Note: the PDK is modified. The flow below ran on ASAP7 with modified .lib files, in which the cells' delays, pin capacitances and power were randomly rescaled. The results are therefore not those of the original ASAP7. The other PDK files (.lef, .gds, wire RC) are unchanged.

===== src/rtl/dti_rr_arbiter.sv =====
// Round-robin arbiter feeding one registered dti output stage from N producers.
// Optional packet lock on the eot bit (data[W-1]) under `ARB_EOT_LOCK_EN.
module dti_rr_arbiter #(
    parameter int N = 4,
    parameter int W = 16
) (
    input  logic                      clk,
    input  logic                      rst,
    input  logic [N*W-1:0]            din_data,
    input  logic [N-1:0]              din_valid,
    output logic [N-1:0]              din_ready,
    output logic [W-1:0]              dout_data,
    output logic                      dout_valid,
    input  logic                      dout_ready,
    output logic [$clog2(N)-1:0]      dout_sel
);

    localparam int IDXW = $clog2(N);

    logic [IDXW-1:0] r_ptr;
    logic [W-1:0]    r_dout_data;
    logic            r_dout_valid;
    logic [IDXW-1:0] r_dout_sel;

    logic [N-1:0]    w_elig;
    logic            w_any;
    logic            w_load;
    logic            w_release;
    logic [IDXW-1:0] w_g;
    logic [W-1:0]    w_gdata;

    // Scan from the pointer upward, wrapping, and take the first eligible.
    always_comb begin
        int j;
        w_g = '0;
        j   = 0;
        for (int k = N - 1; k >= 0; k--) begin
            j = int'(r_ptr) + k;
            if (j >= N) j = j - N;
            if (w_elig[j]) w_g = IDXW'(j);
        end
    end

    assign w_any   = |w_elig;
    assign w_load  = rst & (~r_dout_valid | dout_ready) & w_any;
    assign w_gdata = din_data[int'(w_g)*W +: W];

    always_comb begin
        din_ready = '0;
        if (w_load) din_ready[w_g] = 1'b1;
    end

`ifdef ARB_EOT_LOCK_EN
    logic            r_lock;
    logic [IDXW-1:0] r_lock_idx;
    logic [N-1:0]    w_lock_mask;

    always_comb begin
        w_lock_mask = '0;
        w_lock_mask[r_lock_idx] = 1'b1;
    end

    assign w_elig    = r_lock ? (din_valid & w_lock_mask) : din_valid;
    assign w_release = w_load & w_gdata[W-1];

    always_ff @(posedge clk or negedge rst) begin
        if (!rst) begin
            r_lock     <= 1'b0;
            r_lock_idx <= '0;
        end else if (w_load) begin
            r_lock     <= ~w_gdata[W-1];
            r_lock_idx <= w_g;
        end
    end
`else
    assign w_elig    = din_valid;
    assign w_release = w_load;
`endif

    always_ff @(posedge clk or negedge rst) begin
        if (!rst) begin
            r_ptr <= '0;
        end else if (w_release) begin
            r_ptr <= (w_g == IDXW'(N - 1)) ? '0 : w_g + 1'b1;
        end
    end

    // A new beat may replace the draining one in the same cycle.
    always_ff @(posedge clk or negedge rst) begin
        if (!rst) begin
            r_dout_valid <= 1'b0;
            r_dout_data  <= '0;
            r_dout_sel   <= '0;
        end else if (w_load) begin
            r_dout_valid <= 1'b1;
            r_dout_data  <= w_gdata;
            r_dout_sel   <= w_g;
        end else if (r_dout_valid & dout_ready) begin
            r_dout_valid <= 1'b0;
        end
    end

    assign dout_data  = r_dout_data;
    assign dout_valid = r_dout_valid;
    assign dout_sel   = r_dout_sel;

endmodule

===== config.mk =====
export PLATFORM = asap7
export DESIGN_NAME = dti_rr_arbiter
export DESIGN_NICKNAME = d
export VERILOG_FILES = /design/src/rtl/dti_rr_arbiter.sv
export SDC_FILE = /design/constraint.sdc
export NUM_CORES = 1
export LEC_CHECK = 0
export BUFFER_PORTS_ARGS = -buffer_cell BUFx2_ASAP7_75t_R
export CELL_PAD_IN_SITES_DETAIL_PLACEMENT = 0
export CELL_PAD_IN_SITES_GLOBAL_PLACEMENT = 1
export CORE_MARGIN = 1
export CORE_UTILIZATION = 36
export CORNER = TC
export DETAILED_ROUTE_END_ITERATION = 16
export MAX_ROUTING_LAYER = M5
export PLACE_DENSITY = 0.87
export SKIP_LAST_GASP = 1
export SYNTH_ARGS = -nofsm -noshare
export SYNTH_HDL_FRONTEND = slang
export SYNTH_SLANG_ARGS = --single-unit
export TC_NLDM_LIB_FILES = /design/modified/asap7sc7p5t_AO_RVT_TT_nldm_211120.lib /design/modified/asap7sc7p5t_INVBUF_RVT_TT_nldm_220122.lib /design/modified/asap7sc7p5t_OA_RVT_TT_nldm_211120.lib /design/modified/asap7sc7p5t_SIMPLE_RVT_TT_nldm_211120.lib /design/modified/asap7sc7p5t_SEQ_RVT_TT_nldm_220123.lib

===== constraint.sdc =====
# times in ps, capacitances in fF
create_clock -name clk -period 280 [get_ports clk]
set_input_delay 14 -clock clk [delete_from_list [all_inputs] [get_ports clk]]
set_output_delay 14 -clock clk [all_outputs]
set_load 5 [all_outputs]

===== asap7_excerpts/config.mk =====
# Excerpt of asap7/config.mk
# The design's config.mk overrides what is set with ?=.
export DONT_USE_CELLS          = *x1p*_ASAP7* *xp*_ASAP7*
export DONT_USE_CELLS          += SDF* ICG*
export PLACE_DENSITY ?= 0.60
export MIN_ROUTING_LAYER       ?= M2
export MIN_CLK_ROUTING_LAYER   ?= M4
export MAX_ROUTING_LAYER       ?= M7

===== asap7_excerpts/tech.lef =====
# Excerpt of asap7/lef/asap7_tech_1x_201209.lef
LAYER M1
  TYPE ROUTING ;
  DIRECTION VERTICAL ;
  PITCH 0.036 ;
  WIDTH 0.018 ;
END M1
LAYER M2
  TYPE ROUTING ;
  DIRECTION HORIZONTAL ;
  WIDTH 0.018 ;
  PITCH 0.045 0.036 ;
END M2
LAYER M3
  TYPE ROUTING ;
  DIRECTION VERTICAL ;
  PITCH 0.036 ;
  WIDTH 0.018 ;
END M3
LAYER M4
  TYPE ROUTING ;
  DIRECTION HORIZONTAL ;
  PITCH 0.048 ;
  WIDTH 0.024 ;
END M4
LAYER M5
  TYPE ROUTING ;
  DIRECTION VERTICAL ;
  PITCH 0.048 ;
  WIDTH 0.024 ;
END M5
LAYER M6
  TYPE ROUTING ;
  DIRECTION HORIZONTAL ;
  PITCH 0.064 ;
  WIDTH 0.032 ;
END M6
LAYER M7
  TYPE ROUTING ;
  DIRECTION VERTICAL ;
  PITCH 0.064 ;
  WIDTH 0.032 ;
  TYPE ROUTING ;
  DIRECTION VERTICAL ;
END M7
# Excerpt of asap7/lef/asap7sc7p5t_28_R_1x_220121a.lef
SITE asap7sc7p5t
  CLASS CORE ;
  SIZE 0.054 BY 0.270 ;
END asap7sc7p5t

===== asap7_excerpts/setRC.tcl =====
# Excerpt of asap7/setRC.tcl
# Resistance in kohm and capacitance in fF, per um of wire. Final timing uses extracted values instead.
set_layer_rc -layer M2 -resistance 4.62311E-02 -capacitance 1.84542E-01
set_layer_rc -layer M3 -resistance 3.63251E-02 -capacitance 1.53955E-01
set_layer_rc -layer M4 -resistance 2.03083E-02 -capacitance 1.89434E-01
set_layer_rc -layer M5 -resistance 1.93005E-02 -capacitance 1.71593E-01
set_layer_rc -layer M6 -resistance 1.18619E-02 -capacitance 1.76146E-01
set_layer_rc -layer M7 -resistance 1.25311E-02 -capacitance 1.47030E-01
set_wire_rc -signal -resistance 3.23151E-02 -capacitance 1.73323E-01
set_wire_rc -clock -resistance 5.13971E-02 -capacitance 1.44549E-01

===== asap7_excerpts/modified/cells.lib =====
/* modified .lib (not the original values) */
/* An excerpt, not the whole library; the values are the modified ones that the flow read. Cells:
   for some kinds of gate, the type with the most instances after synthesis (run 1). It also covers
   part of the worst setup path after synthesis (run 1). Some of that path's arcs have their delay
   table, with only the index points near the path's slews and loads. Where several tables fit an
   arc's edges, the slowest sets its delay; tables that set no delay on this path are left out. The
   other tables are samples, cut to their first index points. All files have the units and
   conditions of the first. Everything else is left out. */
/* /design/modified/asap7sc7p5t_AO_RVT_TT_nldm_211120.lib (modified) */
library (asap7sc7p5t_AO_RVT_TT_nldm_211120) {
  delay_model : table_lookup;
  capacitive_load_unit (1,ff);
  leakage_power_unit : "1pW";
  time_unit : "1ps";
  voltage_unit : "1V";
  nom_voltage : 0.7;
  lu_table_template (delay_template_7x7_x1) {
    variable_1 : input_net_transition;
    variable_2 : total_output_net_capacitance;
  }
  cell (AO21x1_ASAP7_75t_R) {
    area : 0.08748;
    leakage_power () {
      value : 151.666;
    }
    pin (Y) {
      direction : output;
      function : "(A1 * A2) + (B)";
      max_capacitance : 46.08;
    }
    pin (A1) {
      direction : input;
      capacitance : 0.706152;
    }
    pin (A2) {
      direction : input;
      capacitance : 0.723925;
    }
    pin (B) {
      direction : input;
      capacitance : 0.724836;
    }
  }
  cell (AOI221x1_ASAP7_75t_R) {
    area : 0.20412;
    pin (Y) {
      direction : output;
      function : "(!A1 * !B1 * !C) + (!A1 * !B2 * !C) + (!A2 * !B1 * !C) + (!A2 * !B2 * !C)";
      max_capacitance : 46.08;
      timing () {
        related_pin : "C";
        timing_sense : negative_unate;
        timing_type : combinational;
        when : "(A1 * !A2 * B1 * !B2)";
        cell_fall (delay_template_7x7_x1) {
          index_1 ("5, 10, 20");
          index_2 ("5.76, 11.52");
          values ( \
            "23.4128, 41.9283", \
            "24.5675, 43.0404", \
            "26.7965, 45.393" \
          );
        }
      }
    }
    pin (A1) {
      direction : input;
      capacitance : 1.12049;
    }
    pin (A2) {
      direction : input;
      capacitance : 1.06104;
    }
    pin (B1) {
      direction : input;
      capacitance : 1.12009;
    }
    pin (B2) {
      direction : input;
      capacitance : 1.0682;
    }
    pin (C) {
      direction : input;
      capacitance : 1.10395;
    }
  }
}
/* /design/modified/asap7sc7p5t_INVBUF_RVT_TT_nldm_220122.lib (modified) */
library (asap7sc7p5t_INVBUF_RVT_TT_nldm_211120) {
  lu_table_template (delay_template_7x7_x1) {
    variable_1 : input_net_transition;
    variable_2 : total_output_net_capacitance;
  }
  cell (BUFx2_ASAP7_75t_R) {
    area : 0.0729;
    leakage_power () {
      value : 188.268;
    }
    pin (Y) {
      direction : output;
      function : "A";
      max_capacitance : 92.16;
    }
    pin (A) {
      direction : input;
      capacitance : 0.603735;
    }
  }
  cell (BUFx6f_ASAP7_75t_R) {
    area : 0.1458;
    pin (Y) {
      direction : output;
      function : "A";
      max_capacitance : 184.32;
      timing () {
        related_pin : "A";
        timing_sense : positive_unate;
        timing_type : combinational;
        cell_fall (delay_template_7x7_x1) {
          index_1 ("20, 40, 80, 160");
          index_2 ("5.76, 11.52");
          values ( \
            "22.0702, 25.6119", \
            "27.8262, 31.4909", \
            "35.8265, 39.6442", \
            "46.6768, 50.8511" \
          );
        }
      }
    }
    pin (A) {
      direction : input;
      capacitance : 1.35924;
    }
  }
  cell (INVx1_ASAP7_75t_R) {
    area : 0.04374;
    leakage_power () {
      value : 60.879;
    }
    pin (Y) {
      direction : output;
      function : "!A";
      max_capacitance : 46.08;
    }
    pin (A) {
      direction : input;
      capacitance : 0.607529;
    }
  }
  cell (INVx4_ASAP7_75t_R) {
    area : 0.08748;
    pin (Y) {
      direction : output;
      function : "!A";
      max_capacitance : 184.32;
      timing () {
        related_pin : "A";
        timing_sense : negative_unate;
        timing_type : combinational;
        cell_rise (delay_template_7x7_x1) {
          index_1 ("5, 10, 20, 40");
          index_2 ("2.88, 5.76, 11.52");
          values ( \
            "6.16079, 8.92263, 14.4005", \
            "7.86919, 10.6244, 16.0257", \
            "10.4731, 14.0526, 19.7047", \
            "14.0663, 18.9941, 26.3469" \
          );
        }
      }
    }
    pin (A) {
      direction : input;
      capacitance : 2.28972;
    }
  }
}
/* /design/modified/asap7sc7p5t_OA_RVT_TT_nldm_211120.lib (modified) */
library (asap7sc7p5t_OA_RVT_TT_nldm_211120) {
  lu_table_template (delay_template_7x7_x1) {
    variable_1 : input_net_transition;
    variable_2 : total_output_net_capacitance;
  }
  power_lut_template (power_template_7x7_x1) {
    variable_1 : input_transition_time;
    variable_2 : total_output_net_capacitance;
  }
  cell (OA211x2_ASAP7_75t_R) {
    area : 0.11664;
    leakage_power () {
      value : 166.368;
    }
    pin (Y) {
      direction : output;
      function : "(A1 * B * C) + (A2 * B * C)";
      max_capacitance : 92.16;
      timing () {
        related_pin : "A1";
        timing_sense : positive_unate;
        timing_type : combinational;
        cell_fall (delay_template_7x7_x1) {
          index_1 ("10, 20, 40");
          index_2 ("1.44, 2.88");
          values ( \
            "30.6004, 34.2571", \
            "32.7791, 36.4551", \
            "37.3989, 41.0272" \
          );
        }
      }
      internal_power () {
        related_pin : "C";
        when : "(!A1 * A2 * B)";
        rise_power (power_template_7x7_x1) {
          index_1 ("5, 10, 20");
          index_2 ("1.44, 2.88");
          values ( \
            "0.202521, 0.209173", \
            "0.200399, 0.207201", \
            "0.198889, 0.205169" \
          );
        }
      }
    }
    pin (A1) {
      direction : input;
      capacitance : 0.654043;
    }
    pin (A2) {
      direction : input;
      capacitance : 0.692657;
    }
    pin (B) {
      direction : input;
      capacitance : 0.527708;
    }
    pin (C) {
      direction : input;
      capacitance : 0.541968;
    }
  }
}
/* /design/modified/asap7sc7p5t_SIMPLE_RVT_TT_nldm_211120.lib (modified) */
library (asap7sc7p5t_SIMPLE_RVT_TT_nldm_211120) {
  lu_table_template (delay_template_7x7_x1) {
    variable_1 : input_net_transition;
    variable_2 : total_output_net_capacitance;
  }
  power_lut_template (power_template_7x7_x1) {
    variable_1 : input_transition_time;
    variable_2 : total_output_net_capacitance;
  }
  cell (AND4x1_ASAP7_75t_R) {
    area : 0.10206;
    leakage_power () {
      value : 67.2533;
    }
    pin (Y) {
      direction : output;
      function : "(A * B * C * D)";
      max_capacitance : 46.08;
      timing () {
        related_pin : "A";
        timing_sense : positive_unate;
        timing_type : combinational;
        cell_rise (delay_template_7x7_x1) {
          index_1 ("5, 10, 20");
          index_2 ("0.72, 1.44");
          values ( \
            "21.3971, 24.7486", \
            "22.3142, 25.6943", \
            "24.4373, 27.7852" \
          );
        }
      }
      internal_power () {
        related_pin : "D";
        rise_power (power_template_7x7_x1) {
          index_1 ("5, 10");
          index_2 ("0.72, 1.44");
          values ( \
            "0.0621631, 0.0643641", \
            "0.0601992, 0.0623387" \
          );
        }
      }
    }
    pin (A) {
      direction : input;
      capacitance : 0.59462;
    }
    pin (B) {
      direction : input;
      capacitance : 0.552521;
    }
    pin (C) {
      direction : input;
      capacitance : 0.549304;
    }
    pin (D) {
      direction : input;
      capacitance : 0.567779;
    }
  }
  cell (NAND2x1_ASAP7_75t_R) {
    area : 0.08748;
    leakage_power () {
      value : 113.132;
    }
    pin (Y) {
      direction : output;
      function : "(!A) + (!B)";
      max_capacitance : 46.08;
      timing () {
        related_pin : "A";
        timing_sense : negative_unate;
        timing_type : combinational;
        cell_rise (delay_template_7x7_x1) {
          index_1 ("5, 10, 20");
          index_2 ("0.72, 1.44, 2.88");
          values ( \
            "8.71676, 11.2067, 16.0632", \
            "10.1577, 12.7294, 17.5696", \
            "13.2306, 15.7538, 20.654" \
          );
        }
      }
    }
    pin (A) {
      direction : input;
      capacitance : 1.03969;
    }
    pin (B) {
      direction : input;
      capacitance : 1.03985;
    }
  }
  cell (NOR2x1_ASAP7_75t_R) {
    area : 0.08748;
    leakage_power () {
      value : 109.964;
    }
    pin (Y) {
      direction : output;
      function : "(!A * !B)";
      max_capacitance : 46.08;
      timing () {
        related_pin : "A";
        timing_sense : negative_unate;
        timing_type : combinational;
        cell_rise (delay_template_7x7_x1) {
          index_1 ("5, 10, 20");
          index_2 ("0.72, 1.44, 2.88");
          values ( \
            "8.73638, 11.3774, 16.5801", \
            "10.1517, 12.8136, 18.0434", \
            "12.3989, 15.3609, 20.6188" \
          );
        }
      }
    }
    pin (A) {
      direction : input;
      capacitance : 1.07146;
    }
    pin (B) {
      direction : input;
      capacitance : 1.08838;
    }
  }
  cell (OR4x1_ASAP7_75t_R) {
    area : 0.10206;
    leakage_power () {
      value : 90.6034;
    }
    pin (Y) {
      direction : output;
      function : "(A) + (B) + (C) + (D)";
      max_capacitance : 46.08;
      timing () {
        related_pin : "A";
        timing_sense : positive_unate;
        timing_type : combinational;
        cell_fall (delay_template_7x7_x1) {
          index_1 ("10, 20");
          index_2 ("0.72, 1.44, 2.88");
          values ( \
            "21.4793, 24.1653, 28.5283", \
            "23.0172, 25.7092, 30.0549" \
          );
        }
      }
    }
    pin (A) {
      direction : input;
      capacitance : 0.572328;
    }
    pin (B) {
      direction : input;
      capacitance : 0.529781;
    }
    pin (C) {
      direction : input;
      capacitance : 0.525866;
    }
    pin (D) {
      direction : input;
      capacitance : 0.544543;
    }
  }
  cell (TIEHIx1_ASAP7_75t_R) {
    area : 0.04374;
    leakage_power () {
      value : 0.920675;
    }
    pin (H) {
      direction : output;
      function : "1";
    }
  }
  cell (XNOR2x1_ASAP7_75t_R) {
    area : 0.17496;
    leakage_power () {
      value : 232.348;
    }
    pin (Y) {
      direction : output;
      function : "(A * B) + (!A * !B)";
      max_capacitance : 46.08;
      timing () {
        related_pin : "A";
        timing_sense : positive_unate;
        timing_type : combinational;
        when : "B";
        cell_rise (delay_template_7x7_x1) {
          index_1 ("5, 10, 20");
          index_2 ("0.72, 1.44, 2.88");
          values ( \
            "18.8697, 20.9969, 24.3912", \
            "20.275, 22.3087, 25.781", \
            "23.3395, 25.363, 28.876" \
          );
        }
      }
    }
    pin (A) {
      direction : input;
      capacitance : 1.85386;
    }
    pin (B) {
      direction : input;
      capacitance : 1.84995;
    }
  }
}
/* /design/modified/asap7sc7p5t_SEQ_RVT_TT_nldm_220123.lib (modified) */
library (asap7sc7p5t_SEQ_RVT_TT_nldm_220123) {
  lu_table_template (delay_template_7x7) {
    variable_1 : input_net_transition;
    variable_2 : total_output_net_capacitance;
  }
  power_lut_template (passive_power_template_7x1) {
    variable_1 : input_transition_time;
  }
  cell (DFFASRHQNx1_ASAP7_75t_R) {
    area : 0.37908;
    leakage_power () {
      value : 256.814;
    }
    pin (QN) {
      direction : output;
      function : "IQN";
      max_capacitance : 46.08;
      timing () {
        related_pin : "CLK";
        timing_sense : non_unate;
        timing_type : rising_edge;
        cell_fall (delay_template_7x7) {
          index_1 ("5, 10, 20");
          index_2 ("0.72, 1.44");
          values ( \
            "39.2372, 43.5998", \
            "40.5208, 44.8934", \
            "43.0389, 47.4127" \
          );
        }
      }
    }
    pin (CLK) {
      direction : input;
      capacitance : 0.527705;
      internal_power () {
        when : "(!D * !RESETN * !SETN * !QN)";
        rise_power (passive_power_template_7x1) {
          index_1 ("5, 10, 20");
          values ( \
            "0.18157, 0.179593, 0.176275" \
          );
        }
      }
    }
    pin (D) {
      direction : input;
      capacitance : 0.640314;
    }
    pin (RESETN) {
      direction : input;
      capacitance : 0.843361;
    }
    pin (SETN) {
      direction : input;
      capacitance : 1.23057;
    }
    ff (IQN,IQNN) {
      clear : "!SETN";
      clocked_on : "CLK";
      next_state : "!D";
      preset : "!RESETN";
    }
  }
}

# results with the modified .lib
Word level (Yosys, flattened, before mapping)
Index checks and enable logic that the tools add are counted.
W data, S select, Z words.
{ "op_classes": {"n_reduce_logical": 3, "n_bitwise": 5, "order_cmp": 10, "shifts": 1, "eq_ne": 1, "n_addsub": 8, "mux": 26} }
{ "ops": {"columns": ["op", "count"], "rows": [
  ["$lt A32 B4 Y1 const B", 4],
  ["$mux W32", 4],
  ["$shiftx A64 B7 Y16", 1],
  ["$sub A3 B3 Y4 const B", 3],
  ["$mux W1", 11],
  ["$mux W2", 5],
  ["$ge A3 B3 Y1 const B", 3],
  ["$bmux W1 S2", 4],
  ["$add A2 B2 Y3 const B", 2],
  ["$mux W4", 1],
  ["$reduce_or A4 Y1", 1],
  ["$sub A2 B3 Y4 const B", 1],
  ["$add A2 B1 Y3 const B", 1],
  ["$and A1 B1 Y1", 3],
  ["$ge A2 B3 Y1 const B", 1],
  ["$lt A2 B3 Y1 const B", 1],
  ["$add A2 B1 Y2 const B", 1],
  ["$demux W1 S2", 1],
  ["$eq A2 B2 Y1 const B", 1],
  ["$ge A2 B1 Y1 const B", 1],
  ["$reduce_bool A2 Y1", 1],
  ["$logic_and A1 B1 Y1", 1],
  ["$not A1 Y1", 1],
  ["$or A1 B1 Y1", 1]
]} }
{ "totals": {"output_inout_bits": 23, "input_bits": 71, "ff_bits": 21, "word_cells": 58} }

Depth between registers and ports, before layout
Gate-level depths: netlist (run 1).
{ "logic_depth": {"ltp_word": 15, "ltp_mapped": 7, "depth_no_buf": 5} }

Worst setup path before layout (run 1)
No wires, ideal clock.
{ "synth_timing": {"kind": "register to register", "startpoint": "register r_ptr[1]", "endpoint": "register r_dout_data[10], in the netlist dout_data[10]", "stages_incl_launch_ff": 8, "slack_ps": 62.3, "setup_ps": 6.4, "n_path_buf": 2, "t_required_ps": 273.6, "arrival_ps": 211.3, "period_less_slack_ps": 217.7, "cell_sequence": "DFFASRHQNx1 -> BUFx6f -> INVx4 -> AOI221x1 -> BUFx6f -> OA211x2 -> OA211x2 -> OR4x1"} }
{ "synth_between": {"elab_chain_len": 11, "elab_cells_between_ends": 32, "classes_between": "add/sub (7); order compare (4); shift (1); mux (20)"} }
{ "synth_lines": {"columns": ["element", "line_no", "source"], "rows": [
  ["start, declared", "20", "logic [IDXW-1:0] r_ptr;"],
  ["start signal, assigned", "84", "r_ptr <= (w_g == IDXW'(N - 1)) ? '0 : w_g + 1'b1;"],
  ["$add A2 B2 Y3", "38", "j = int'(r_ptr) + k;"],
  ["$sub A3 B3 Y4 / $ge A3 B3 Y1 (equally long branches)", "39", "if (j >= N) j = j - N;"],
  ["$mux W32", "39", null],
  ["$bmux W1 S2", "40", "if (w_elig[j]) w_g = IDXW'(j);"],
  ["$mux W1 (implied by the code) (2 in a row)", "40", null],
  ["$mux W2 (3 in a row)", "40", null],
  ["$mux W2 *", "40", null],
  ["$shiftx A64 B7 Y16 *", "46", "assign w_gdata = din_data[int'(w_g)*W +: W];"],
  ["end signal, assigned", "96", "r_dout_data <= w_gdata;"],
  ["end, declared", "21", "logic [W-1:0] r_dout_data;"]
]} }
Every way passes the cells marked *; elsewhere a longest branch is shown, timed or not. The select of a mux whose other input is x is not followed.
A chain may end at the register's enable or synchronous reset.

Worst setup path in the final report (run 1)
{ "layout_timing": {"startpoint": "register r_ptr[0]", "endpoint": "output port din_ready[3]"} }
{ "layout_between": {"elab_chain_len": 15, "elab_cells_between_ends": 37, "classes_between": "add/sub (7); order compare (6); mux (23); reduce/logical (1)"} }
{ "layout_lines": {"columns": ["element", "line_no", "source"], "rows": [
  ["$add A2 B2 Y3", "38", null],
  ["$sub A3 B3 Y4 / $ge A3 B3 Y1 (equally long branches)", "39", null],
  ["$mux W32", "39", null],
  ["$bmux W1 S2", "40", null],
  ["$mux W1 (implied by the code) (2 in a row)", "40", null],
  ["$mux W2 (3 in a row)", "40", null],
  ["$mux W2 *", "40", null],
  ["$lt A2 B3 Y1 (implied by the code) / $ge A2 B1 Y1 (equally long branches)", "50", "if (w_load) din_ready[w_g] = 1'b1;"],
  ["$logic_and A1 B1 Y1 (implied by the code)", "50", null],
  ["$mux W1 (implied by the code)", "50", null],
  ["$demux W1 S2 *", "50", null],
  ["$mux W4 *", "50", null],
  ["end, declared", "11", "output logic [N-1:0] din_ready,"]
]} }
Marks and branches as above.

The excerpt's cells in the synthesized netlist (run 1)
{ "synth_cells_by_type": {"columns": ["lib_cell", "count", "total_area_um2"], "rows": [
  ["OA211x2", 56, 6.532],
  ["INVx1", 22, 0.962],
  ["DFFASRHQNx1", 21, 7.961],
  ["AND4x1", 16, 1.633],
  ["OR4x1", 12, 1.225],
  ["AO21x1", 12, 1.050],
  ["BUFx2", 10, 0.729],
  ["BUFx6f", 6, 0.875],
  ["NAND2x1", 5, 0.437],
  ["AOI221x1", 2, 0.408],
  ["XNOR2x1", 1, 0.175],
  ["INVx4", 1, 0.087],
  ["NOR2x1", 1, 0.087],
  ["TIEHIx1", 1, 0.044],
  ["other types (14)", 42, 4.389],
  ["all cells", 208, 26.594]
]} }

Cell delays on the worst setup path before layout (run 1)
No wires, ideal clock.
{ "synth_path_start": {"kind": "register to register", "launch_clk_at_ps": 0.0} }
{ "synth_path_arcs": {"columns": ["lib_cell", "arc", "edge_in_out", "in_slew_ps", "load_cap_fF", "arc_delay_ps"], "rows": [
  ["DFFASRHQNx1", "CLK -> QN", "rise -> fall", 0.0, 1.36, 41.8],
  ["BUFx6f", "A -> Y", "fall -> fall", 20.3, 7.27, 23.1],
  ["INVx4", "A -> Y", "fall -> rise", 12.3, 3.83, 9.4],
  ["AOI221x1", "C -> Y", "rise -> fall", 11.1, 6.03, 25.7],
  ["BUFx6f", "A -> Y", "fall -> fall", 57.2, 6.54, 31.8],
  ["OA211x2", "A1 -> Y", "fall -> fall", 13.1, 0.65, 29.3],
  ["OA211x2", "A1 -> Y", "fall -> fall", 12.0, 0.57, 28.8],
  ["OR4x1", "A -> Y", "fall -> fall", 11.7, 0.64, 21.4]
]} }
{ "synth_capture": {"arrival_ps": 211.3, "t_required_ps": 273.6, "slack_ps": 62.3} }

# results with the modified .lib
==> metrics.cfg, run 1 <==
[clock_network]
path_clk_slew_ps=42
cts_sinks=21
ctsLongestPathBuffers=2
cts_tree=built
clk_latency_ps=48
root_buffer=BUFx2
cts_buffers=3
htreeDepth=1

[timing]
final.min_clock_period_ps=274
fmax_mhz=3650
timing.hold.ws_ps=4.41
relSlewSlack=0.627
rsz0062_at_grt=no
setup-violations-final=0
hold_viol=0
skew_ps=3.68
tightest_slew_ps=119
fin_crit_sh=0.978
maxSlewViolCount=0

[run_status]
status=complete, no violations

[pwr]
finalPower_mw=0.642
power_density_nw_per_um2=16800
vdd_ir_drop_max_mv=3.44
p_leak_nw=32.8

[logic_synthesis]
synthAdderAreaFrac=0
synth_comb_area_leader=compound AO/OA/AOI/OAI gates
synth_area_leaders=DFFASRHQNx1 (30%), OA211x2 (25%), AND4x1 (6.1%)
netlist-cell-type-count=28
synthSimpleGateAreaFrac=0.189
synth_area_um2=26.6
synth_xor_xnor_area_share=0.00658
yosysSeqAreaShare=0.299
yosysWarnings=1
synth_top_area_frac=0.299
ys_ff_latch=21
synth_top_flop_cell=DFFASRHQNx1
avgSynthCellArea_um2=0.128
synthCells=208
yosysTopAreaCell=DFFASRHQNx1
synth_compound_area_frac=0.381
ys_async_sr_fraction=1.00

[drt]
viasPerCell=6.92
drc=0
drtAntennaViolNets=0
wl_per_cell_um=2.03
vias=2845
dr.pass1.iters=4
drt_iter0_drc=52
routed_wl_um=836

[die]
start_util=0.372
io_pins=94
die_w_um=10.6
num_rows=31
core_area_um2=71.4
fp.dieH_um=10.6
die_area_um2=112

[finish]
diodes=0
fill_cells=428
multi_input_area_um2=15.7
layout-drive-gt1-share=0.622
layout_commonest_cell=BUFx2
final_cell_mix=BUFx2 (121), OA211x2 (56), INVx1 (22)
syn2layout_area_growth_pct=43.4
regArea_um2=7.96
layout.nets=421

[global_routing]
use_m4=0.00907
grt_usage=0.116
overflow=0
grt_util_m2=0.222
grt_pass1_vias=2630
grt-busiest-layer=M2
grt_pass1_wl_mm=1.26
grt_max_degree=37
grt_use_m3=0.166

[placement]
port_buffers=93
dp_hpwl_um=591
place.gp.congestion=0.595

[worst_setup_path]
crit_path_top_delay_cell=DFFASRHQNx1
critical_path_class=reg2out
required_ps=266
path_max_fanout=10
critPathMaxStageDelay_ps=63
path_cells=BUFx6f > AOI221x1 > OA21x2 > AND3x1 > BUFx2
cp-end-kind=output port
worstPathArrival_ps=260
crit_path_start_kind=flip-flop

[flow_run]
max-cap-violations=0

[min_path]
hold_path_class=in2async

==> final cells by class <==
| class | count | share of cell area |
|---|---|---|
| multi-input combinational | 144 | 0.413 |
| timing repair buffer | 135 | 0.270 |
| sequential | 21 | 0.209 |
| tap | 62 | 0.0474 |
| inverter | 24 | 0.0291 |
| tie | 21 | 0.0241 |
| clock buffer | 3 | 0.00574 |
| clock inverter | 1 | 0.00191 |
==> flip-flops by register name, indices dropped and copies added, names as in the netlist <==
| register | flops |
|---|---|
| dout_data | 16 |
| dout_sel | 2 |
| dout_valid | 1 |
| r_ptr | 2 |
==> cell families after synthesis <==
family          after synthesis
xor+xnor                      1
simple gates                 52
other cells                   1
flops                        21
compound gates               87
buf+inv                      46
==> worst max-delay path: cells and delay by family, from the launching register on <==
kind / cells / cell delay (ps)
AOI/OAI and AO/OA: 2 / 67
and+or+nand+nor: 1 / 25
DFF: 1 / 63
buffers and inverters: 2 / 52
==> worst paths after layout <==
| kind | start | end | slack [ps] | cells past startpoint |
|---|---|---|---|---|
| setup reg to reg | r_ptr[1] | dout_data[2] | 28 | 8 |
| hold / removal | rst | dout_data[1] | 4 | 3 |
| setup / recovery | r_ptr[0] | din_ready[3] | 6 | 5 |
| hold reg to reg | dout_sel[1] | dout_sel[1] | 49 | 2 |
| min in group clk | din_data[22] | dout_data[6] | 6 | 3 |
| max in group asynchronous | rst | dout_sel[1] | 251 | 3 |
==> metal layers <==
metal	share of wire	vias to the layer above	routed length, um
M7	0	-	0
M2	0.39	1451	323
M6	0	0	0
M1	-	1067	-
M4	0.11	59	90
M5	0.066	0	55
M3	0.44	268	366
==> power by group <==
group	leakage (nW)	switching (mW)	internal, mW
sequential	3.25	0.0199	0.0969
combinational	29.2	0.286	0.196
clock	0.374	0.0333	0.00978
total	32.8	0.339	0.303
==> stage by stage <==
step / setup TNS (ps) / cells / utilization / setup slack [ps] / area (um^2)
floorplan: 0 / 228 / - / 62.3 / 27.5
global placement: 0 / 368 / 0.483 / 45.5 / 34.5
detailed placement: 0 / 368 / 0.483 / 42.5 / 34.5
CTS: -0.0462 / 404 / 0.524 / -0.0462 / 37.4
global route: 0 / 411 / 0.534 / 0.373 / 38.1
finish: 0 / 411 / 0.534 / 6.19 / 38.1
==> cells in the mapped netlist, types with 2 or more instances <==
cell         count
AND4x1          16
AO221x1          6
AND3x1           5
AND2x2          11
BUFx2           10
AOI221x1         2
INVx1           22
DFFASRHQNx1     21
OA21x2           4
OA211x2         56
OR4x1           12
NAND2x1          5
BUFx6f           6
BUFx3            5
AO21x1          12
AOI21x1          2
OAI21x1          2
==> timing repair <==
| item | CTS | global route |
|---|---|---|
| cloned | 3 | 1 |
| setup endpoints to repair | 4 | 4 |
| endpoints found under the hold margin | 35 | 0 |
| gates resized for setup | 0 | 1 |
| setup buffers | 4 | 6 |
| pin swaps | 1 | 2 |
| hold buffers | 25 | 0 |
No activity file was read; power rests on OpenSTA's default activity.
==> inputs of run 2 (changes only) <==
--- a/config.mk
+++ b/config.mk
@@ -14,6 +14,7 @@
 export DETAILED_ROUTE_END_ITERATION = 16
 export MAX_ROUTING_LAYER = M5
 export PLACE_DENSITY = 0.87
+export RECOVER_POWER = 100
 export SKIP_LAST_GASP = 1
 export SYNTH_ARGS = -nofsm -noshare
 export SYNTH_HDL_FRONTEND = slang
# results with the modified .lib
==> run 2 against run 1 <==
Net effect:
- fmax is essentially flat
- wire length grew 0.12%
- sequential cell count is the same
- first-iteration DRC count shrank 1.9%
- clock power is essentially flat
- register-to-register slack lost 5 ps
- power shrank 0.40%
- global-route usage is the same
==> metrics.cfg, run 2 (synthesis results as in run 1) <==
[drt]
m2Wirelength_um=324  ; +0.31%
drt_iter0_drc=51  ; -1.9%
dr.pass1.iters=4  ; unchanged
drc=0  ; unchanged
m4_length_um=92  ; +2.2%
vias=2844  ; -0.035%
viasPerCell=6.92  ; about the same
wl_per_cell_um=2.04  ; +0.12%
routed_wl_um=837  ; +0.12%
wl_m3_um=365  ; -0.27%
drtAntennaViolNets=0  ; unchanged

[global_routing]
overflow=0  ; unchanged
grt_max_degree=37  ; unchanged
grt_usage=0.116  ; unchanged
grt_pass1_vias=2630  ; unchanged
grt_pass1_wl_mm=1.26  ; unchanged

[clock_network]
root_buffer=BUFx2
ctsLongestPathBuffers=2  ; unchanged
cts_tree=built
path_clk_slew_ps=42  ; about the same
htreeDepth=1  ; unchanged
cts_buffers=3  ; unchanged
cts_sinks=21  ; unchanged
clk_latency_ps=48  ; about the same

[worst_setup_path]
path_max_fanout=10  ; unchanged
cp-end-kind=output port
path_cells=BUFx3 > AOI221x1 > OA21x2 > AND3x1 > BUFx2
required_ps=266  ; about the same
critPathMaxStageDelay_ps=63  ; about the same
worstPathArrival_ps=260  ; about the same
crit_path_top_delay_cell=DFFASRHQNx1
critical_path_class=reg2out
crit_path_start_kind=flip-flop

[timing]
relSlewSlack=0.625  ; -0.00152
setup-violations-final=0  ; unchanged
rsz0062_at_grt=no
fmax_mhz=3650  ; about the same
fin_crit_sh=0.978  ; about the same
timing.hold.ws_ps=6.74  ; +2.33 ps
hold_viol=0  ; unchanged
maxSlewViolCount=0  ; unchanged
final.min_clock_period_ps=274  ; -0.0812 ps
tightest_slew_ps=120  ; +0.485 ps
skew_ps=3.78  ; +0.100 ps

[finish]
multi_input_area_um2=15.7  ; unchanged
largest_reg_flops=16  ; unchanged
layout_commonest_cell=BUFx2
regArea_um2=7.96  ; unchanged
final_core_util=0.533  ; -0.00102
fill_cells=431  ; +0.70%
diodes=0  ; unchanged
layout-drive-gt1-share=0.622  ; unchanged
syn2layout_area_growth_pct=43.1
layout.nets=421  ; unchanged
final_cell_mix=BUFx2 (126), OA211x2 (56), INVx1 (22)

[die]
die_w_um=10.6  ; unchanged
io_pins=94  ; unchanged
start_util=0.372  ; unchanged
fp.dieH_um=10.6  ; unchanged
num_rows=31  ; unchanged
die_area_um2=112  ; unchanged
core_area_um2=71.4  ; unchanged

[placement]
dp_hpwl_um=591  ; unchanged
place.gp.congestion=0.595  ; unchanged
port_buffers=93  ; unchanged

[flow_run]
max-cap-violations=0  ; unchanged

[run_status]
status=complete, no violations

[pwr]
power_density_nw_per_um2=16800  ; -0.21%
vdd_ir_drop_max_mv=3.89  ; +13%
p_leak_nw=32.5  ; -0.80%

[min_path]
hold_path_class=in2reg

==> run 2: cell count changes in the layout (fill, tap and decap cells not counted) <==
cell	delta
BUFx3	-5
BUFx2	+5
==> run 2: routing by layer <==
| layer | share of wire | track usage | up-vias |
|---|---|---|---|
| M1 | - | - | 1067 |
| M2 | 0.39 | 0.222 | 1459 |
| M3 | 0.44 | 0.166 | 261 |
| M4 | 0.11 | 0.00907 | 57 |
| M5 | 0.066 | 0.0378 | 0 |
| M6 | 0 | - | 0 |
| M7 | 0 | - | - |
==> run 2: final timing paths <==
path | start | end | slack [ps] | cells after the start
worst max-delay path | r_ptr[0] | din_ready[3] | 6 | 5
worst min-delay path | din_data[22] | dout_data[6] | 7 | 3
worst max register to register | r_ptr[1] | dout_data[2] | 23 | 8
worst min register to register | dout_sel[1] | dout_sel[1] | 49 | 2
max in group asynchronous | rst | dout_sel[1] | 238 | 3
min in group asynchronous | rst | dout_data[1] | 15 | 3
==> run 2: where the power goes <==
group,total (mW),leakage [nW],switching [mW],internal (mW)
combinational,0.480,28.9,0.286,0.194
sequential,0.117,3.25,0.0198,0.0969
clock,0.0431,0.374,0.0333,0.00978
==> run 2: worst max-delay path, delay by kind of cell (launching register included) <==
family          cells  cell delay [ps]
compound gates      2               68
buf+inv             2               51
flops               1               63
simple gates        1               25
==> run 2: area by class of cell <==
class / instances / share of cell area
clock buffer: 3 / 0.00575
multi-input combinational: 144 / 0.414
tie: 21 / 0.0241
tap: 62 / 0.0475
inverter: 24 / 0.0291
sequential: 21 / 0.209
clock inverter: 1 / 0.00192
timing repair buffer: 135 / 0.269
==> run 2: per-stage QoR <==
stage,worst slack [ps],area [um^2],total power [mW],instances,setup TNS (ps)
after floorplan,62.3,27.5,0.479,228,0
after global placement,45.5,34.5,0.537,368,0
after detailed placement,42.5,34.5,0.539,368,0
after CTS,-0.0462,37.4,0.622,404,-0.0462
after global routing,0.464,38.1,0.662,411,0
final,6.27,38.1,0.640,411,0
==> run 2: repair_timing <==
| action | 4_1_cts | 5_1_grt |
|---|---|---|
| cloned | 3 | 1 |
| endpoints found under the hold margin | 35 | 0 |
| gates resized for setup | 0 | 1 |
| setup buffers | 4 | 6 |
| hold buffers | 25 | 0 |
| pin swaps | 1 | 2 |
| setup endpoints to repair | 4 | 4 |
==> inputs of run 3 (changes only) <==
==> constraint.sdc (replaced) <==
# times in ps, capacitances in fF
create_clock -name clk -period 280 [get_ports clk]
set_input_delay 70 -clock clk [delete_from_list [all_inputs] [get_ports clk]]
set_output_delay 70 -clock clk [all_outputs]
set_load 5 [all_outputs]
# results with the modified .lib
==> run 3 against run 2 <==
Net effect:
- clock-buffer cell count unchanged
- largest cell class unchanged
- wire length fell by 5.0%
- global-route usage fell by 0.50 points
- non-clock buffer count down 20
- the flow now finishes with violations (setup timing)
- sequential cell count unchanged
==> metrics.cfg, run 3 (synthesis results as in run 1) <==
[die]
num_rows=31  ; unchanged
fp.dieH_um=10.6  ; unchanged
io_pins=94  ; unchanged
core_area_um2=71.4  ; unchanged
die_w_um=10.6  ; unchanged
start_util=0.372  ; unchanged
die_area_um2=112  ; unchanged

[placement]
placedCellCount=376  ; +2.2%
place.gp.congestion=0.619  ; +4.1%
dp_hpwl_um=619  ; +4.8%
post-place-ws_ps=6.06  ; -36.5 ps
port_buffers=93  ; unchanged

[timing]
fin_tns_setup_ps=-51.3  ; -51.3 ps
hold_viol=0  ; unchanged
maxSlewViolCount=0  ; unchanged
fin_ws_ps=-13.8  ; -20.0 ps
rsz0062_at_grt=yes
fmax_mhz=3400  ; -6.8%
final.min_clock_period_ps=294  ; +20.0 ps
skew_ps=3.85  ; +0.0704 ps
tightest_slew_ps=99.8  ; -20.2 ps
relSlewSlack=0.688  ; +0.0630
setup-violations-final=4  ; +4
fin_crit_sh=1.05  ; +0.0715

[finish]
diodes=0  ; unchanged
final_cell_mix=BUFx2 (96), OA211x2 (56), INVx1 (22)
syn2layout_area_growth_pct=36.7
final_core_util=0.509  ; -0.0239
stdcell_count=387  ; -5.8%
layout-drive-gt1-share=0.603  ; -0.0187
layout_commonest_cell=BUFx2
fill_cells=441  ; +2.3%
layout.nets=397  ; -5.7%
largest_reg_flops=16  ; unchanged

[min_path]
hold_path_class=in2reg

[worst_setup_path]
required_ps=210  ; -56 ps
critical_path_class=reg2out
worst-path-buf-inv=2  ; unchanged
critPathMaxStageDelay_ps=62  ; about the same
critical-path-top-delay-family=flip-flops
cp-end-kind=output port
worstPathArrival_ps=224  ; -36 ps
path_common_cell=BUFx3
crit_path_start_kind=flip-flop
path_cells=BUFx3 > AOI221x1 > OA21x2 > AND3x1 > BUFx3
path_max_fanout=4  ; -6
crit_path_top_delay_cell=DFFASRHQNx1

[global_routing]
grt_usage=0.111  ; -0.00502
grt_max_degree=33  ; -11%
grt_pass1_wl_mm=1.21  ; -4.0%
grt_pass1_vias=2524  ; -4.0%
overflow=0  ; unchanged

[drt]
drt_iter0_drc=36  ; -29%
drc=0  ; unchanged
drtAntennaViolNets=0  ; unchanged
dr.pass1.iters=4  ; unchanged
vias=2680  ; -5.8%
routed_wl_um=795  ; -5.0%
wl_per_cell_um=2.05  ; +0.87%
viasPerCell=6.93  ; about the same

[clock_network]
ctsLongestPathBuffers=2  ; unchanged
htreeDepth=1  ; unchanged
ctsHoldBuffers=0  ; -100%
cts_tree=built
path_clk_slew_ps=39  ; -3 ps
clk_latency_ps=47  ; about the same
cts_buffers=3  ; unchanged
cts_sinks=21  ; unchanged
root_buffer=BUFx2

[pwr]
p_comb_frac=0.747  ; -0.003
p_leak_nw=31.1  ; -4.4%
intPower_mw=0.288  ; -4.2%
power_density_nw_per_um2=16900  ; +0.49%
vdd_ir_drop_max_mv=3.28  ; -16%
power.switching_mw=0.326  ; -3.8%
p_sw_frac=0.530  ; +0.00106
finalPower_mw=0.614  ; -4.0%
clkPwrFrac=0.068  ; about the same
p_seq_frac=0.185  ; +0.003

[run_status]
violations=setup timing
status=finished, violations left

[flow_run]
max-cap-violations=0  ; unchanged

## run 3: layer usage
| metal | up-vias | track usage | routed length, um |
|---|---|---|---|
| M1 | 1010 | - | - |
| M5 | 0 | 0.0476 | 62 |
| M6 | 0 | - | 0 |
| M2 | 1405 | 0.205 | 307 |
| M4 | 58 | 0.0145 | 76 |
| M7 | - | - | 0 |
| M3 | 207 | 0.152 | 348 |
## run 3: path summary, 6_finish.rpt
path                            slack, ps      endpoint  depth (start not counted)        start
max in group asynchronous             198  dout_data[9]                          2          rst
worst min-delay path                   43    dout_valid                          3   dout_ready
min in group asynchronous              55  dout_data[0]                          2          rst
worst min register to register         49   dout_sel[1]                          2  dout_sel[1]
worst max register to register         16  dout_data[6]                          8     r_ptr[0]
worst max-delay path                  -14  din_ready[3]                          5     r_ptr[0]
## run 3: final cells by class
type,instances,area (um^2),share of cell area
Clock buffer,3,0.219,0.00602
Clock inverter,1,0.0729,0.00201
Inverter,24,1.11,0.0305
Multi-Input combinational cell,140,15.3,0.422
Sequential cell,21,7.96,0.219
Tap cell,62,1.81,0.0497
Tie cell,21,0.919,0.0253
Timing Repair Buffer,115,8.94,0.246
## run 3: power by group through the flow
| stage | sequential, mW | clock, mW | combinational (mW) |
|---|---|---|---|
| 2_1_floorplan | 0.113 | 0 | 0.366 |
| 3_3_place_gp | 0.124 | 0 | 0.430 |
| 3_5_place_dp | 0.124 | 0 | 0.433 |
| 4_1_cts | 0.115 | 0.0414 | 0.456 |
| 5_1_grt | 0.116 | 0.0443 | 0.478 |
| 6_report | 0.114 | 0.0416 | 0.459 |
## run 3: through the flow
step           instance area [um^2]  hold slack (ps)
4_1_cts                        36.2             42.4
2_1_floorplan                  27.5             54.1
5_1_grt                        36.3             40.4
3_3_place_gp                   35.4             52.0
6_report                       36.3             43.2
3_5_place_dp                   35.4             51.9
## run 3: timing repair
action | CTS | global route
setup buffers | 5 | 2
pin swaps | 2 | 2
setup endpoints to repair | 4 | 4
gates resized for setup | 4 | 0
## run 3: worst reg2reg max path, delay by kind of cell (launching register included)
family                 cells  stage delay, ps
buffers and inverters      4              92
AO/OA/AOI/OAI              3              83
flip-flops                 1              61
AND/OR/NAND/NOR            1              26
